`src/rtl/imem_loader.sv`:
```
// Framed byte-stream loader for the instruction memory.
// Holds the core in reset until a checksummed frame has been written.
module imem_loader #(
    parameter int ADDR_W  = 7,
    parameter int TIMEOUT = 50000
) (
    input  logic              clk,
    input  logic              reset,
    input  logic              start,
    input  logic [7:0]        in_byte,
    input  logic              in_valid,
    output logic              in_ready,
    output logic              mem_we,
    output logic [ADDR_W-1:0] mem_waddr,
    output logic [31:0]       mem_wdata,
    output logic              core_reset,
    output logic              busy,
    output logic              done,
    output logic              error,
    output logic [1:0]        err_code,
    output logic [ADDR_W:0]   words_written
);

    localparam int DEPTH = 1 << ADDR_W;
    localparam int TW    = $clog2(TIMEOUT + 1);

    localparam logic [7:0] SYNC_BYTE = 8'hA5;

    localparam logic [1:0] E_NONE  = 2'd0;
    localparam logic [1:0] E_COUNT = 2'd1;
    localparam logic [1:0] E_SUM   = 2'd2;
    localparam logic [1:0] E_TMO   = 2'd3;

    typedef enum logic [2:0] {
        S_IDLE,
        S_SYNC,
        S_COUNT,
        S_DATA,
        S_WRITE,
        S_CHECK,
        S_DONE,
        S_ERROR
    } state_t;

    state_t            state_q;
    logic              mem_we_q;
    logic [ADDR_W-1:0] mem_waddr_q;
    logic [31:0]       mem_wdata_q;
    logic              core_reset_q;
    logic              busy_q;
    logic              done_q;
    logic              error_q;
    logic [1:0]        err_code_q;
    logic [ADDR_W:0]   words_q;
    logic [ADDR_W:0]   count_q;
    logic [1:0]        idx_q;
    logic [23:0]       word_q;
    logic [7:0]        sum_q;
    logic [TW-1:0]     tmo_q;

    logic              accept;
    logic              count_bad;
    logic              tmo_run;
    logic              tmo_hit;
    logic              frame_end;
    logic [31:0]       word_d;
    logic [7:0]        sum_d;

    // Byte acceptance is only offered in the receive states.
    always_comb begin
        in_ready = 1'b0;
        tmo_run  = 1'b0;
        unique case (state_q)
            S_SYNC: begin
                in_ready = 1'b1;
            end
            S_COUNT, S_DATA, S_CHECK: begin
                in_ready = 1'b1;
                tmo_run  = 1'b1;
            end
            default: begin
                in_ready = 1'b0;
                tmo_run  = 1'b0;
            end
        endcase
    end

    assign accept    = in_valid && in_ready;
    assign count_bad = (in_byte == 8'd0)
                    || ({24'd0, in_byte} > 32'(DEPTH));
    assign tmo_hit   = tmo_run && !accept
                    && (tmo_q == TW'(TIMEOUT - 1));
    assign frame_end = (words_q == count_q);
    assign word_d    = {in_byte, word_q};
    assign sum_d     = sum_q + in_byte;

    assign mem_we        = mem_we_q;
    assign mem_waddr     = mem_waddr_q;
    assign mem_wdata     = mem_wdata_q;
    assign core_reset    = core_reset_q;
    assign busy          = busy_q;
    assign done          = done_q;
    assign error         = error_q;
    assign err_code      = err_code_q;
    assign words_written = words_q;

    // Load sequencer: frame parsing, word writes and status flags.
    always_ff @(posedge clk or posedge reset) begin
        if (reset) begin
            state_q      <= S_IDLE;
            mem_we_q     <= 1'b0;
            mem_waddr_q  <= '0;
            mem_wdata_q  <= '0;
            core_reset_q <= 1'b1;
            busy_q       <= 1'b0;
            done_q       <= 1'b0;
            error_q      <= 1'b0;
            err_code_q   <= E_NONE;
            words_q      <= '0;
            count_q      <= '0;
            idx_q        <= '0;
            word_q       <= '0;
            sum_q        <= '0;
            tmo_q        <= '0;
        end else begin
            mem_we_q <= 1'b0;

            // Idle gap counter; any accepted byte or other state clears it.
            if (tmo_run && !accept) begin
                tmo_q <= tmo_q + 1'b1;
            end else begin
                tmo_q <= '0;
            end

            unique case (state_q)
                S_IDLE, S_DONE, S_ERROR: begin
                    if (start) begin
                        state_q      <= S_SYNC;
                        core_reset_q <= 1'b1;
                        busy_q       <= 1'b1;
                        done_q       <= 1'b0;
                        error_q      <= 1'b0;
                        err_code_q   <= E_NONE;
                        words_q      <= '0;
                        mem_waddr_q  <= '0;
                        sum_q        <= '0;
                        idx_q        <= '0;
                    end
                end

                S_SYNC: begin
                    if (accept && (in_byte == SYNC_BYTE)) begin
                        state_q <= S_COUNT;
                    end
                end

                S_COUNT: begin
                    if (tmo_hit) begin
                        state_q    <= S_ERROR;
                        busy_q     <= 1'b0;
                        error_q    <= 1'b1;
                        err_code_q <= E_TMO;
                    end else if (accept) begin
                        if (count_bad) begin
                            state_q    <= S_ERROR;
                            busy_q     <= 1'b0;
                            error_q    <= 1'b1;
                            err_code_q <= E_COUNT;
                        end else begin
                            state_q <= S_DATA;
                            count_q <= (ADDR_W + 1)'(in_byte);
                            idx_q   <= '0;
                        end
                    end
                end

                S_DATA: begin
                    if (tmo_hit) begin
                        state_q    <= S_ERROR;
                        busy_q     <= 1'b0;
                        error_q    <= 1'b1;
                        err_code_q <= E_TMO;
                    end else if (accept) begin
                        sum_q <= sum_d;
                        idx_q <= idx_q + 1'b1;
                        if (idx_q == 2'd3) begin
                            state_q     <= S_WRITE;
                            mem_we_q    <= 1'b1;
                            mem_waddr_q <= words_q[ADDR_W-1:0];
                            mem_wdata_q <= word_d;
                            words_q     <= words_q + 1'b1;
                        end else begin
                            word_q[8*idx_q +: 8] <= in_byte;
                        end
                    end
                end

                S_WRITE: begin
                    state_q <= frame_end ? S_CHECK : S_DATA;
                end

                S_CHECK: begin
                    if (tmo_hit) begin
                        state_q    <= S_ERROR;
                        busy_q     <= 1'b0;
                        error_q    <= 1'b1;
                        err_code_q <= E_TMO;
                    end else if (accept) begin
                        busy_q <= 1'b0;
                        if (in_byte == sum_q) begin
                            state_q      <= S_DONE;
                            done_q       <= 1'b1;
                            core_reset_q <= 1'b0;
                        end else begin
                            state_q    <= S_ERROR;
                            error_q    <= 1'b1;
                            err_code_q <= E_SUM;
                        end
                    end
                end

                default: begin
                    state_q <= S_IDLE;
                end
            endcase
        end
    end

endmodule

```
`config.mk`:
```
export PLATFORM = ihp-sg13g2
export DESIGN_NAME = imem_loader
export DESIGN_NICKNAME = d
export VERILOG_FILES = /design/src/rtl/imem_loader.sv
export SDC_FILE = /design/constraint.sdc
export NUM_CORES = 1
export LEC_CHECK = 0
export ABC_AREA = 1
export BUFFER_PORTS_ARGS = -buffer_cell sg13g2_buf_2
export CAP_MARGIN = 20
export CORE_MARGIN = 20
export CORE_UTILIZATION = 41
export CTS_CLUSTER_SIZE = 6
export DETAILED_ROUTE_END_ITERATION = 8
export SLEW_MARGIN = 10
export SYNTH_ARGS = -nofsm -noshare
export SYNTH_HDL_FRONTEND = slang
export SYNTH_SLANG_ARGS = --single-unit
export TNS_END_PERCENT = 20
```
`constraint.sdc`:
```
create_clock -name clk -period 5.1 [get_ports clk]
set_input_delay 0.51 -clock clk [delete_from_list [all_inputs] [get_ports clk]]
set_output_delay 0.51 -clock clk [all_outputs]
set_load 0.05 [all_outputs]
```
`ihp-sg13g2_excerpts/config.mk`:
```
# From ihp-sg13g2/config.mk (excerpt)
# A value set with ?= is a default, which the design's own settings replace.
export DONT_USE_CELLS += \
sg13g2_lgcp_1 \
sg13g2_sighold \
sg13g2_slgcp_1 \
sg13g2_dfrbp_2
export IO_PLACER_V ?= Metal2
export IO_PLACER_H ?= Metal3
export CORE_MARGIN ?= 17.5
export PLACE_DENSITY ?= 0.65
export MIN_ROUTING_LAYER    ?= Metal2
export MAX_ROUTING_LAYER    ?= Metal5
```
`ihp-sg13g2_excerpts/tech.lef`:
```
# From ihp-sg13g2/lef/sg13g2_tech.lef (excerpt)
LAYER Metal1
  TYPE ROUTING ;
  DIRECTION HORIZONTAL ;
  PITCH 0.42 ;
  WIDTH 0.16 ;
END Metal1
LAYER Metal2
  TYPE ROUTING ;
  DIRECTION VERTICAL ;
  PITCH 0.48 ;
  WIDTH 0.20 ;
END Metal2
LAYER Metal3
  TYPE ROUTING ;
  DIRECTION HORIZONTAL ;
  PITCH 0.42 ;
  WIDTH 0.20 ;
END Metal3
LAYER Metal4
  TYPE ROUTING ;
  DIRECTION VERTICAL ;
  PITCH 0.48 ;
  WIDTH 0.20 ;
END Metal4
LAYER Metal5
  TYPE ROUTING ;
  DIRECTION HORIZONTAL ;
  PITCH 0.42 ;
  WIDTH 0.20 ;
END Metal5
# From ihp-sg13g2/lef/sg13g2_stdcell.lef (excerpt)
SITE CoreSite
  CLASS CORE ;
  SIZE 0.48 BY 3.78 ;
END CoreSite
```
`ihp-sg13g2_excerpts/setRC.tcl`:
```
# From ihp-sg13g2/setRC.tcl (excerpt)
# Resistance in kohm and capacitance in pF, per um of wire. Final timing uses extracted values instead.
set_layer_rc -layer Metal2 -resistance 2.53519E-03 -capacitance 1.69121E-04
set_layer_rc -layer Metal3 -resistance 1.54329E-03 -capacitance 1.82832E-04
set_layer_rc -layer Metal4 -resistance 6.31424E-04 -capacitance 1.66454E-04
set_layer_rc -layer Metal5 -resistance 6.84051E-04 -capacitance 8.57431E-05
set_wire_rc -signal -resistance 2.07259E-03 -capacitance 1.73072E-04
set_wire_rc -clock -resistance 2.48603E-03 -capacitance 1.44812E-04
```
`ihp-sg13g2_excerpts/cells.lib`:
```
/* Excerpt of the cell library that the flow read, with its values unchanged. Cells: for some kinds
   of gate, the type with the most total area after synthesis (run 1). It also covers part of the
   worst setup path after synthesis (run 1). Delay tables are given for some arcs of that path, cut
   to the rows and columns near its slews and loads. Of an arc's conditions, only those that set its
   delay on the path are kept. Other cells, attributes and tables are omitted. */
/* ihp-sg13g2/lib/sg13g2_stdcell_typ_1p20V_25C.lib */
library (sg13g2_stdcell_typ_1p20V_25C) {
  delay_model : table_lookup;
  capacitive_load_unit (1,pf);
  leakage_power_unit : "1pW";
  time_unit : "1ns";
  voltage_unit : "1V";
  nom_temperature : 25;
  nom_voltage : 1.2;
  operating_conditions (sg13g2_stdcell_typ_1p20V_25C) {
    process : 1;
    temperature : 25;
    voltage : 1.2;
  }
  lu_table_template (TIMING_DELAY_7x7ds1) {
    variable_1 : input_net_transition;
    variable_2 : total_output_net_capacitance;
  }
  cell (sg13g2_buf_8) {
    area : 23.5872;
    pin (X) {
      direction : "output";
      function : "A";
      timing () {
        related_pin : "A";
        timing_sense : positive_unate;
        timing_type : combinational;
        cell_rise (TIMING_DELAY_7x7ds1) {
          index_1 ("0.0186, 0.0966");
          index_2 ("0.001, 0.1872");
          values ( \
            "0.0558704, 0.128711", \
            "0.0936785, 0.167695" \
          );
        }
      }
    }
    pin (A) {
      direction : "input";
      capacitance : 0.00856578;
    }
  }
  cell (sg13g2_dfrbpq_1) {
    area : 48.9888;
    cell_leakage_power : 510.516;
    pin (Q) {
      direction : "output";
      function : "IQ";
    }
    pin (CLK) {
      direction : "input";
      capacitance : 0.00276968;
    }
    pin (D) {
      direction : "input";
      capacitance : 0.00141962;
    }
    pin (RESET_B) {
      direction : "input";
      capacitance : 0.00508666;
    }
    ff (IQ,IQN) {
      clear : "RESET_B'";
      clocked_on : "CLK";
      next_state : "D";
    }
  }
  cell (sg13g2_inv_1) {
    area : 5.4432;
    pin (Y) {
      direction : "output";
      function : "!(A)";
      timing () {
        related_pin : "A";
        timing_sense : negative_unate;
        timing_type : combinational;
        cell_rise (TIMING_DELAY_7x7ds1) {
          index_1 ("0.0186, 0.0966, 0.174");
          index_2 ("0.0234, 0.039");
          values ( \
            "0.0848969, 0.128137", \
            "0.127379, 0.172342", \
            "0.16103, 0.211237" \
          );
        }
      }
    }
    pin (A) {
      direction : "input";
      capacitance : 0.00286745;
    }
  }
  cell (sg13g2_inv_4) {
    area : 10.8864;
    pin (Y) {
      direction : "output";
      function : "!(A)";
      timing () {
        related_pin : "A";
        timing_sense : negative_unate;
        timing_type : combinational;
        cell_fall (TIMING_DELAY_7x7ds1) {
          index_1 ("0.0186, 0.0966, 0.174");
          index_2 ("0.001, 0.0936");
          values ( \
            "0.0162646, 0.0721143", \
            "0.0319803, 0.117677", \
            "0.0399339, 0.151627" \
          );
        }
      }
    }
    pin (A) {
      direction : "input";
      capacitance : 0.0112211;
    }
  }
  cell (sg13g2_mux2_1) {
    area : 18.144;
    cell_leakage_power : 246.339;
    pin (X) {
      direction : "output";
      function : "(!S*A0)+(S*A1)";
      timing () {
        related_pin : "S";
        timing_sense : negative_unate;
        timing_type : combinational;
        when : "(A0 * !A1)";
        cell_fall (TIMING_DELAY_7x7ds1) {
          index_1 ("0.0186, 0.0966, 0.174");
          index_2 ("0.001, 0.0234");
          values ( \
            "0.138607, 0.204684", \
            "0.171992, 0.237997", \
            "0.193266, 0.259153" \
          );
        }
      }
    }
    pin (A0) {
      direction : "input";
      capacitance : 0.00278055;
    }
    pin (A1) {
      direction : "input";
      capacitance : 0.00288461;
    }
    pin (S) {
      direction : "input";
      capacitance : 0.00505031;
    }
  }
  cell (sg13g2_nand2_1) {
    area : 7.2576;
    cell_leakage_power : 81.2456;
    pin (Y) {
      direction : "output";
      function : "!(A*B)";
    }
    pin (A) {
      direction : "input";
      capacitance : 0.00288593;
    }
    pin (B) {
      direction : "input";
      capacitance : 0.00297812;
    }
  }
  cell (sg13g2_nand4_1) {
    area : 10.8864;
    pin (Y) {
      direction : "output";
      function : "!(A*B*C*D)";
      timing () {
        related_pin : "D";
        timing_sense : negative_unate;
        timing_type : combinational;
        cell_fall (TIMING_DELAY_7x7ds1) {
          index_1 ("0.0186, 0.0966, 0.174");
          index_2 ("0.001, 0.0234");
          values ( \
            "0.0829563, 0.26089", \
            "0.108794, 0.289985", \
            "0.1265, 0.313436" \
          );
        }
      }
    }
    pin (A) {
      direction : "input";
      capacitance : 0.00287103;
    }
    pin (B) {
      direction : "input";
      capacitance : 0.00301034;
    }
    pin (C) {
      direction : "input";
      capacitance : 0.00302907;
    }
    pin (D) {
      direction : "input";
      capacitance : 0.00299934;
    }
  }
  cell (sg13g2_nor2_1) {
    area : 7.2576;
    cell_leakage_power : 82.9235;
    pin (Y) {
      direction : "output";
      function : "!(A+B)";
      timing () {
        related_pin : "B";
        timing_sense : negative_unate;
        timing_type : combinational;
        cell_rise (TIMING_DELAY_7x7ds1) {
          index_1 ("0.0186, 0.0966");
          index_2 ("0.001, 0.0234");
          values ( \
            "0.0354437, 0.167884", \
            "0.0583183, 0.203188" \
          );
        }
      }
    }
    pin (A) {
      direction : "input";
      capacitance : 0.00304068;
    }
    pin (B) {
      direction : "input";
      capacitance : 0.00291906;
    }
  }
  cell (sg13g2_nor2_2) {
    area : 10.8864;
    pin (Y) {
      direction : "output";
      function : "!(A+B)";
      timing () {
        related_pin : "B";
        timing_sense : negative_unate;
        timing_type : combinational;
        cell_rise (TIMING_DELAY_7x7ds1) {
          index_1 ("0.0186, 0.0966");
          index_2 ("0.001, 0.0234, 0.039");
          values ( \
            "0.0310609, 0.0993172, 0.144975", \
            "0.0515849, 0.133242, 0.179925" \
          );
        }
      }
    }
    pin (A) {
      direction : "input";
      capacitance : 0.00580332;
    }
    pin (B) {
      direction : "input";
      capacitance : 0.00560432;
    }
  }
  cell (sg13g2_o21ai_1) {
    area : 9.072;
    cell_leakage_power : 126.64;
    pin (Y) {
      direction : "output";
      function : "!((A1+A2)*B1)";
    }
    pin (A1) {
      direction : "input";
      capacitance : 0.00337155;
    }
    pin (A2) {
      direction : "input";
      capacitance : 0.0033406;
    }
    pin (B1) {
      direction : "input";
      capacitance : 0.00320963;
    }
  }
}
```
; After elaboration in Yosys (flattened, before gate mapping)
; Index checks and enable logic that the tools add are counted.
; W data, S select, Z words.
[classes]
add_sub_neg = 5
magnitude_cmp = 1
eq_ne = 30
shift = 2
muxes = 74
bitwise_logic = 3
n_reduce_logical = 25
[ops]
columns = cell, n
row1 = $mux W8, 6
row2 = $neg A5 Y34, 1
row3 = $shift A8 B34 Y24 const A, 1
row4 = $shiftx A8 B34 Y24, 1
row5 = $mux W3, 11
row6 = $pmux W8 S2, 2
row7 = $mux W1, 28
row8 = $mux W7, 4
row9 = $mux W2, 13
row10 = $bwmux W24, 1
row11 = $ne A2 B2 Y1 const B, 12
row12 = $ne A3 B3 Y1 const B, 6
row13 = $pmux W3 S6, 1
row14 = $add A16 B1 Y16 const B, 1
row15 = $eq A16 B16 Y1 const B, 1
row16 = $eq A8 B8 Y1, 2
row17 = $mux W16, 1
row18 = $reduce_and A4 Y1, 4
row19 = $pmux W7 S2, 1
row20 = $reduce_and A7 Y1, 2
row21 = $eq A3 B3 Y1 const B, 4
row22 = $reduce_and A6 Y1, 2
row23 = $reduce_and A5 Y1, 2
row24 = $add A8 B1 Y8 const B, 1
row25 = 22 further kinds, 32
[totals]
register_bits = 115
in_bits = 12
output_inout_bits = 55
wordCells = 155

; Depth between registers and ports, before layout
; Gate-level depths: netlist (run 1).
[depth]
word_depth = 9
ltp_mapped = 15
ltp_nobuf = 15

; Worst setup path after synthesis (run 1)
; No wires, ideal clock.
[synth_path]
kind = input-to-reg
startpoint = in in_valid
endpoint = reg mem_wdata_q[0] (netlist: mem_wdata[0])
setup_time_ps = 123
arrival_ps = 1480
t_required_ps = 4977
slack_ps = 3496
stages = 9
n_path_buf = 2
cell_sequence = nand4_1 inv_1 nor2_2 nor2_2 inv_4 nor2_1 buf_8 buf_8 mux2_1
[synth_between]
elab_chain_len = 6
[synth_rtl]
columns = element, line
row1 = from (decl), 11  ; input logic in_valid,
row2 = $logic_and A1 B1 Y1 (*), 88  ; assign accept = in_valid && in_ready;
row3 = $logic_not A1 Y1, 91  ; assign tmo_hit = tmo_run && !accept
row4 = $logic_and A1 B1 Y1, 91
row5 = $logic_and A1 B1 Y1, 92  ; && (tmo_q == TW'(TIMEOUT - 1));
row6 = $not A1 Y1 (no line), --
row7 = $reduce_and A4 Y1 (no line) (*), --
row8 = to (signal assigned), 190  ; mem_wdata_q <= word_d;
row9 = to (decl), 48  ; logic [31:0] mem_wdata_q;
; Mark *: on every way between the ends. The rest lies on a longest branch, timed or not.
; A chain may end at the register's enable or synchronous reset.

; Final worst setup path (run 1)
[layout_path]
startpoint = reg state_q[1]
endpoint = reg mem_wdata_q[9] (netlist: mem_wdata[9])
[layout_between]
elab_chain_len = 9
word_cells_on_any_way = 14
cone_classes = eq/ne: 4 / mux: 2 / bitwise: 1 / reduce/logical: 7
[layout_rtl]
columns = element, line
row1 = from (decl), 45  ; state_t state_q;
row2 = from (signal assigned), 199  ; state_q <= frame_end ? S_CHECK : S_DATA;
row3 = "$eq A3 B2 Y1, or another cell as far along", 73  ; unique case (state_q)
row4 = $reduce_or A4 Y1 (no line), --
row5 = $mux W1, 73
row6 = $logic_and A1 B1 Y1, 88
row7 = $logic_not A1 Y1, 91
row8 = $logic_and A1 B1 Y1, 91
row9 = $logic_and A1 B1 Y1, 92
row10 = $not A1 Y1 (no line), --
row11 = $reduce_and A4 Y1 (no line) (*), --
; Marks and branches as above.

; The excerpt's cells in the synthesized netlist (run 1)
[synth_cell_usage]
columns = cell_type, n, area_um2
row1 = dfrbpq_1, 115, 5633.7
row2 = nand2_1, 76, 551.6
row3 = nor2_1, 62, 450.0
row4 = mux2_1, 24, 435.5
row5 = o21ai_1, 47, 426.4
row6 = inv_1, 56, 304.8
row7 = nor2_2, 15, 163.3
row8 = buf_8, 6, 141.5
row9 = nand4_1, 10, 108.9
row10 = inv_4, 4, 43.5
row11 = types not in the excerpt (20), 127, 1380.7
row12 = total, 542, 9639.8

; Cell delays on the worst setup path before layout (run 1)
; No wires, ideal clock.
[synth_launch]
kind = input-to-reg
input_arrival_ns = 0.5100
[synth_path_arcs]
columns = cell_type, arc, edge_in_out, in_slew_ns, fanout, load_cap_pF, arc_delay_ns, t_out_ns
row1 = nand4_1, D -> Y, rise -> fall, 0.0000, 2, 0.0057, 0.1136, 0.6236
row2 = inv_1, A -> Y, fall -> rise, 0.1056, 8, 0.0273, 0.1426, 0.7663
row3 = nor2_2, A -> Y, rise -> fall, 0.1266, 7, 0.0225, 0.1008, 0.8671
row4 = nor2_2, B -> Y, fall -> rise, 0.0679, 4, 0.0220, 0.1160, 0.9831
row5 = inv_4, A -> Y, rise -> fall, 0.1122, 7, 0.0251, 0.0573, 1.0404
row6 = nor2_1, B -> Y, fall -> rise, 0.0406, 1, 0.0087, 0.0887, 1.1290
row7 = buf_8, A -> X, rise -> rise, 0.0925, 9, 0.0581, 0.1144, 1.2434
row8 = buf_8, A -> X, rise -> rise, 0.0447, 10, 0.0510, 0.0882, 1.3316
row9 = mux2_1, S -> X, rise -> fall, 0.0395, 1, 0.0014, 0.1488, 1.4804
[synth_capture]
arrival_ns = 1.4804
t_required_ns = 4.9766
slack_ns = 3.4962

==> impl_metrics.tcl, run 1 <==
set metrics [dict create \
    power.density_mw_per_mm2 341 \
    crit_start "state_q[1]" \
    final_cell_mix "115 x dfrbpq_1, 76 x nand2_1, 69 x inv_1" \
    taps 0 \
    grt_pass1_vias 4196 \
    antenna_left 0 \
    drv_slew 0 \
    status "finished with violations" \
    synth_nets 554 \
    nets 693 \
    grt_pass1_wl_mm 27.7 \
    drive_gt1_frac 0.233 \
    viasPerCell 5.84 \
    crit_path_start_kind "register" \
    cts_resized 0 \
    synth_comb_area_leader "simple AND/OR/NAND/NOR gates" \
    cts_tree "built" \
    synth_top_area_share 0.584 \
    setup-violations-final 0 \
    ir_drop_mv 5.15 \
    path_class "reg -> reg" \
    cp.arrival_ps 2690 \
    fin_util 0.525 \
    drt-pass1-iter-count 4 \
    clockRootBuffer "buf_8" \
    path_clk_slew_ps 20 \
    dp_hpwl_mm 12.9 \
    synth-compound-area-share 0.0745 \
    hold_class "reg -> reg" \
    synth_area_leaders "dfrbpq_1 58%, nand2_1 5.7%, nor2_1 4.7%" \
    cts_max_level 5 \
    synth_cell_type_count 30 \
    synth-xor-area-share 0.0256 \
    worstSetupEndpointType "register" \
    reg2reg_slack_ps 2660 \
    drv_fanout 1 \
    final.setup.tns_ps 0 \
    cts_setup_buffers 0 \
    multiInputGateArea_mm2 0.00339 \
    ios 67 \
    drc 0 \
    fill_cells 1239 \
    clk_latency_ps 370 \
    wirelength_mm 17.7 \
    placedCellCount 630 \
    worstReg2RegEnd "mem_wdata[9]" \
    core-area_mm2 0.0226 \
    maxCapViolCount 0 \
    drt-initial-drc-count 204 \
    areaGrowthSynthToFinish_pct 22.9 \
    synth_warnings 1 \
    dieHeight_um 193 \
    yosys.area_share.simple 0.206 \
    final.setup.worst_slack_ps 2660 \
    pre_cts_ws_ps 2370 \
    core.rowCount 39 \
    grt_usage 0.0649 \
    fin_crit_ps 2440 \
    vias 4039 \
    clock_path_buffers 3 \
    grt_overflow 0 \
    layout_commonest_cell "dfrbpq_1" \
    crit_end "mem_wdata[9]" \
    seqCellArea_mm2 0.00563 \
    r2r_cells 16 \
    failed_checks "max-fanout violations" \
    route.detailed.wl_per_inst_um 25.5 \
    n_antenna_cell 0 \
    fin_total_pwr_uw 4040 \
    muxShareOfSynthArea 0.0452 \
    r2r-start "state_q[1]" \
    synth.avg_cell_area_um2 17.8 \
    max_slew.worst_pin.slew_ps 353 \
    finalCritPeriodShare 0.479 \
    die_area_mm2 0.0374 \
    cts_made_buffers 49 \
    antenna_found_initial 0 \
    timing.fmax_mhz 409 \
    die_w_um 193 \
    start_util 0.427 \
    ctsHoldBuffers 0 \
    worst-path-max-fanout 8 \
    clock_sinks 115 \
    syn_area_mm2 0.00964 \
    p_leak_uw 0.754 \
    stdcell_count 692 \
    rsz0062_at_grt "false" \
    finalHoldViolCount 0 \
    postSynthCellCount 542 \
    grt_max_degree 17 \
    synth-seq-cells 115 \
    crit_required_ps 5350 \
    seq_area_frac_synth 0.584 \
    gp_congestion 0.492 \
    maxSlewHeadroom 0.859 \
    synth.largest_area_cell "dfrbpq_1" \
    io_buffer_count 66 \
    fin_skew_ps 14.3 \
]
-- where the power goes --
group / switching [µW] / internal (µW)
combinational: 634 / 324
sequential: 125 / 1660
clock: 360 / 935
total: 1120 / 2920
-- flip-flops by register name, summed over array words and instances (netlist names) --
signal / count
idx_q: 2
sum_q: 8
core_reset: 1
count_q: 8
busy: 1
done: 1
word_q: 24
err_code: 2
mem_we: 1
words_written: 8
mem_wdata: 32
error: 1
tmo_q: 16
mem_waddr: 7
state_q: 3
-- layout make-up --
type,count,area share
clock buffer,49,0.127
clock inverter,13,0.00597
inverter,66,0.0331
multi-input combinational,348,0.286
sequential,115,0.476
timing repair buffer,101,0.0720
-- metal layers --
layer / GRT usage / up-vias / wire length (µm)
Metal5: 0 / - / 0
Metal4: 0.000241 / 0 / 206
Metal3: 0.104 / 41 / 7810
Metal2: 0.162 / 1833 / 9660
Metal1: - / 2165 / -
-- worst min-delay path by stage --
| stage | from | endpoint | cells past startpoint |
|---|---|---|---|
| floorplan | tmo_q[0] | tmo_q[0] | 1 |
| global placement | tmo_q[0] | tmo_q[0] | 1 |
| detailed placement | tmo_q[0] | tmo_q[0] | 1 |
| CTS | mem_waddr[2] | mem_waddr[2] | 2 |
| global route | word_q[23] | mem_wdata[23] | 1 |
| finish | word_q[6] | word_q[6] | 2 |
-- cell families after synthesis --
group / Yosys count
and+or+nand+nor: 229
DFF: 115
buffers and inverters: 79
AOI/OAI and AO/OA: 78
muxes: 24
xor gates and xnor gates: 17
-- cell usage after synthesis --
library cell and count:
nand2b_1 1, xor2_1 11, buf_1 2, and2_1 3, inv_2 6, inv_1 56
nand3_1 11, inv_4 4, a22oi_1 2, buf_8 6, buf_4 4, a21o_1 2
and3_1 1, mux2_1 24, dfrbpq_1 115, nand2b_2 1, buf_2 1, nor4_2 2
nand4_1 10, nand2_2 9, nor3_2 6, nor2b_2 3, o21ai_1 47, a21oi_1 27
nor2_1 62, nor2_2 15, nor4_1 7, xnor2_1 6, nand2_1 76, nor3_1 22
-- stage by stage --
stage | instance area, µm² | hold WS [ps]
after floorplan | 9640 | 259
after global placement | 10300 | 270
after detailed placement | 10300 | 280
after CTS | 11800 | 292
after global routing | 11800 | 298
final | 11800 | 290
-- worst max-delay path, stage by stage, from the launching register on --
cell      delay [ps]
dfrbpq_1         240
nor2_2            90
nor2_1            90
inv_1             70
nor2_1            60
inv_1             60
nor2_2           130
nor2_2           110
nor2_2           150
inv_4             70
nor2_1           140
buf_1            180
buf_1            150
buf_1            200
buf_1            190
buf_1            200
mux2_1           200
No activity file was read; power rests on OpenSTA's default activity.
==> run 2, diff against run 1 <==
==> constraint.sdc (replaced) <==
create_clock -name clk -period 2.03 [get_ports clk]
set_input_delay 0.203 -clock clk [delete_from_list [all_inputs] [get_ports clk]]
set_output_delay 0.203 -clock clk [all_outputs]
set_load 0.05 [all_outputs]
==> impl_metrics.tcl, run 2 (synthesis gave the netlist of run 1 again) <==
set metrics [dict create \
    p_switching_uw 2810 \
    core-area_mm2 0.0226 \
    drive_gt1_frac 0.242 \
    largest_register_ff_count 32 \
    fin_crit_ps 1860 \
    crit_chain "inv_4 -> nor2_2 -> nor2_1 -> inv_1 -> nor2_1 -> inv_1 -> nor2_2 -> nor2_2 -> nor2_2 -> inv_4 -> nor2_1 -> buf_8 -> buf_1 -> mux2_1" \
    grt_pass1_wl_mm 27.3 \
    n_antenna_cell 0 \
    crit_required_ps 2280 \
    fin_util 0.529 \
    ir_drop_mv 18.5 \
    cp.arrival_ps 2110 \
    clk_latency_ps 370 \
    final_cell_mix "115 x dfrbpq_1, 76 x nand2_1, 71 x buf_2" \
    cts_max_level 5 \
    die_area_mm2 0.0374 \
    grt_overflow 0 \
    drv_fanout 1 \
    setup-violations-final 0 \
    cpLargestDelayFamily "simple AND/OR/NAND/NOR gates" \
    power.density_mw_per_mm2 853 \
    grt_usage 0.0645 \
    internal-power_uw 7370 \
    antenna_found_initial 0 \
    start_util 0.427 \
    vias 4080 \
    grt_pass1_vias 4213 \
    fin_skew_ps 7.01 \
    route.detailed.wl_per_inst_um 25.2 \
    cp.depth 14 \
    taps 0 \
    dieHeight_um 193 \
    power_frac_comb 0.239 \
    path_class "reg -> reg" \
    grt_max_degree 17 \
    timing.fmax_mhz 536 \
    pwr-share-seq 0.441 \
    viasPerCell 5.84 \
    layout_commonest_cell "dfrbpq_1" \
    crit_path_max_incr_delay_ps 220 \
    dp_hpwl_mm 13.0 \
    drv_slew 0 \
    die_w_um 193 \
    io_buffer_count 66 \
    ios 67 \
    status "finished with violations" \
    core.rowCount 39 \
    nets 700 \
    worst-path-max-fanout 8 \
    path_clk_slew_ps 20 \
    finalInstanceArea_mm2 0.0119 \
    worstSetupEndpointType "register" \
    clock_sinks 115 \
    cts_tree "built" \
    finalCritPeriodShare 0.918 \
    postPlaceCellArea_mm2 0.0103 \
    antenna_left 0 \
    drt-pass1-iter-count 4 \
    cts_made_buffers 49 \
    r2r_cells 14 \
    p_leak_uw 0.748 \
    drt-initial-drc-count 164 \
    hold_class "in -> reg" \
    drc 0 \
    crit_slowest_cell "dfrbpq_1" \
    clockRootBuffer "buf_8" \
    crit_top_cell "nor2_2" \
    min_path_cells 3 \
    wirelength_mm 17.6 \
    reg2reg_slack_ps 170 \
    areaGrowthSynthToFinish_pct 23.8 \
    maxSlewHeadroom 0.867 \
    clock_path_buffers 3 \
    failed_checks "max-fanout violations" \
    critPathBufInv 6 \
    maxCapViolCount 0 \
    crit_path_start_kind "register" \
    max_slew.worst_pin.slew_ps 333 \
    finalHoldViolCount 0 \
    p_clk_frac 0.319 \
    switching_share 0.276 \
    gp_congestion 0.493 \
]
run 2: cell count changes in the layout (fill, tap and decap cells not counted), sizes merged:
| cell | previous run | this run |
|---|---|---|
| buf | 150 | 157 |
run 2: area by class of cell:
class                           instances  area (µm²)
Fill cell                            1261       10600
Clock buffer                           49        1500
Inverter                               66         394
Sequential cell                       115        5630
Timing Repair Buffer                  108         945
Clock inverter                         13        70.8
Multi-Input combinational cell        348        3390
run 2: power groups by stage:
stage | sequential [µW] | clock, µW | combinational [µW]
4_1_cts | 4500 | 3280 | 2440
3_3_place_gp | 4510 | 0 | 2400
5_1_grt | 4560 | 3410 | 2670
6_report | 4490 | 3250 | 2440
2_1_floorplan | 5040 | 0 | 1250
3_5_place_dp | 4520 | 0 | 2430
run 2: metal layers:
metal   track usage  up-vias  routed length (µm)
Metal3        0.104       57                7900
Metal2        0.160     1843                9490
Metal1            -     2176                   -
Metal5            0        -                  16
Metal4            0        4                 216
run 2: worst paths after layout:
| kind | startpoint | to |
|---|---|---|
| max in group asynchronous | reset | mem_waddr[1] |
| setup reg to reg | state_q[2] | mem_wdata[10] |
| hold reg to reg | tmo_q[0] | tmo_q[0] |
| setup / recovery | state_q[2] | mem_wdata[10] |
| hold / removal | in_valid | core_reset |
| min in group asynchronous | reset | word_q[13] |
run 2: worst reg2reg max path: stages, from the launching register on:
cell and delay (ps):
dfrbpq_1 220, inv_4 50, nor2_2 50, nor2_1 100, inv_1 80, nor2_1 60
inv_1 60, nor2_2 140, nor2_2 130, nor2_2 150, inv_4 80, nor2_1 110
buf_8 110, buf_1 200, mux2_1 210
run 2: what timing repair did:
action,CTS,global route
setup buffers,0,3
resized for setup,0,1
endpoints found under the setup margin,0,10
hold buffers,0,0
run 2: metrics by stage:
| stage | worst slack (ps) | TNS, ps | total power, µW | cells | hold slack [ps] |
|---|---|---|---|---|---|
| final | 166 | 0 | 10200 | 699 | 110 |
| after global routing | -0.732 | -0.732 | 10600 | 699 | 103 |
| after CTS | 150 | 0 | 10200 | 696 | 93.4 |
| after detailed placement | 120 | 0 | 6950 | 634 | 273 |
| after global placement | 152 | 0 | 6910 | 634 | 270 |
| after floorplan | 611 | 0 | 6290 | 542 | 259 |
==> run 3, diff against run 2 <==
--- a/config.mk
+++ b/config.mk
@@ -6,13 +6,13 @@
 export NUM_CORES = 1
 export LEC_CHECK = 0
 export ABC_AREA = 1
-export BUFFER_PORTS_ARGS = -buffer_cell sg13g2_buf_2
 export CAP_MARGIN = 20
 export CORE_MARGIN = 20
 export CORE_UTILIZATION = 41
 export CTS_CLUSTER_SIZE = 6
 export DETAILED_ROUTE_END_ITERATION = 8
-export SLEW_MARGIN = 10
+export DONT_BUFFER_PORTS = 1
+export SLEW_MARGIN = 40
 export SYNTH_ARGS = -nofsm -noshare
 export SYNTH_HDL_FRONTEND = slang
 export SYNTH_SLANG_ARGS = --single-unit
==> impl_metrics.tcl, run 3 (synthesis gave the netlist of run 1 again) <==
set metrics [dict create \
    fin_skew_ps 12.3 \
    status "finished with violations" \
    drt-initial-drc-count 227 \
    crit_path_max_incr_delay_ps 240 \
    drv_fanout 1 \
    crit_top_cell "nor2_2" \
    grt_max_degree 17 \
    dieHeight_um 193 \
    finalCritPeriodShare 0.899 \
    internal-power_uw 7150 \
    finalHoldViolCount 0 \
    crit_slowest_cell "dfrbpq_1" \
    start_util 0.427 \
    gp_congestion 0.495 \
    drc 0 \
    p_leak_uw 0.784 \
    failed_checks "max-fanout violations" \
    crit_path_start_kind "register" \
    final_cell_mix "115 x dfrbpq_1, 76 x nand2_1, 68 x inv_1" \
    hold_class "in -> reg" \
    p_clk_frac 0.329 \
    antenna_found_initial 0 \
    antenna_left 0 \
    die_w_um 193 \
    rsz0062_at_grt "false" \
    grt_overflow 0 \
    cpLargestDelayFamily "simple AND/OR/NAND/NOR gates" \
    drv_slew 0 \
    viasPerCell 6.21 \
    clockRootBuffer "buf_8" \
    drive_gt1_frac 0.159 \
    clock_sinks 115 \
    clock_path_buffers 3 \
    drt-pass1-iter-count 4 \
    grt_pass1_vias 4026 \
    max_slew.worst_pin.slew_ps 332 \
    areaGrowthSynthToFinish_pct 17.5 \
    wl_metal4_um 422 \
    p_switching_uw 2780 \
    dp_hpwl_mm 13.1 \
    route.detailed.wl_per_inst_um 28.1 \
    clk_latency_ps 360 \
    n_antenna_cell 0 \
    cts_max_level 5 \
    ir_drop_mv 11.3 \
    worst-path-max-fanout 8 \
    wirelength_mm 17.8 \
    cts_tree "built" \
    die_area_mm2 0.0374 \
    io_buffer_count 0 \
    cts_made_buffers 49 \
    path_class "reg -> reg" \
    critPathBufInv 5 \
    final.setup.tns_ps 0 \
    ios 67 \
    wl_metal2_mm 9.61 \
    hold_ws_ps 17.8 \
    cp.arrival_ps 2070 \
    setup-violations-final 0 \
    power.density_mw_per_mm2 877 \
    timing.fmax_mhz 548 \
    crit_chain "nor2_2 -> nor2_1 -> inv_1 -> nor2_1 -> inv_1 -> nor2_2 -> nor2_2 -> nor2_2 -> inv_4 -> nor2_1 -> buf_4 -> buf_2 -> mux2_1" \
    cts_resized 0 \
    metal3WireLength_mm 7.80 \
    core.rowCount 39 \
    crit_required_ps 2270 \
    maxSlewHeadroom 0.868 \
    vias 3938 \
    fin_total_pwr_uw 9930 \
    largest_register_ff_count 32 \
    worstSetupEndpointType "register" \
    fin_crit_ps 1830 \
    grt_usage 0.0655 \
    core-area_mm2 0.0226 \
    power_frac_comb 0.152 \
    nets 635 \
    taps 0 \
    pwr-share-seq 0.519 \
    layout_commonest_cell "dfrbpq_1" \
    path_clk_slew_ps 30 \
    grt_pass1_wl_mm 27.5 \
    maxCapViolCount 0 \
    switching_share 0.280 \
]
==> run 3: cell types whose count changed in the layout (fill, tap and decap cells not counted), sizes merged <==
| cell | delta |
|---|---|
| dlygate4sd3 | +1 |
| buf | -66 |
==> run 3: path summary, 6_finish.rpt <==
path | slack (ps) | end | cells past startpoint | startpoint
worst max-delay path | 200 | mem_wdata[17] | 13 | state_q[1]
worst min-delay path | 20 | count_q[4] | 2 | in_byte[4]
worst max register to register | 200 | mem_wdata[17] | 13 | state_q[1]
worst min register to register | 290 | word_q[6] | 2 | word_q[6]
max in group asynchronous | 1430 | count_q[0] | 3 | reset
min in group asynchronous | 50 | sum_q[1] | 1 | reset
==> run 3: metrics by stage <==
stage | worst slack (ps) | std cells | area, µm² | utilization
global placement | 283 | 571 | 9740 | 0.431
detailed placement | 201 | 571 | 9740 | 0.431
CTS | 197 | 634 | 11300 | 0.502
global route | 11.4 | 634 | 11300 | 0.502
floorplan | 611 | 542 | 9640 | -
finish | 205 | 634 | 11300 | 0.502
==> run 3: what timing repair did <==
action / 4_1_cts / 5_1_grt
hold endpoints to repair: 4 / 0
setup buffers: 0 / 0
hold buffers: 1 / 0
==> run 3: metal layers <==
layer / GRT usage / part of all wire / vias to the layer above
Metal5: 0 / 0 / -
Metal4: 0.000842 / 0.024 / 0
Metal3: 0.103 / 0.44 / 89
Metal2: 0.166 / 0.54 / 1796
Metal1: - / - / 2053
==> run 3: power by group through the flow <==
stage | sequential, µW | combinational, µW | clock (µW)
6_report | 5160 | 1510 | 3270
3_3_place_gp | 5190 | 1440 | 0
3_5_place_dp | 5210 | 1480 | 0
5_1_grt | 5240 | 1690 | 3430
2_1_floorplan | 5040 | 1250 | 0
4_1_cts | 5190 | 1510 | 3300
==> run 3: cell type report <==
type	count	area (µm²)
Clock buffer	49	1500
Timing Repair Buffer	43	336
Clock inverter	13	70.8
Sequential cell	115	5630
Inverter	66	394
Multi-Input combinational cell	348	3390
Fill cell	1244	11200
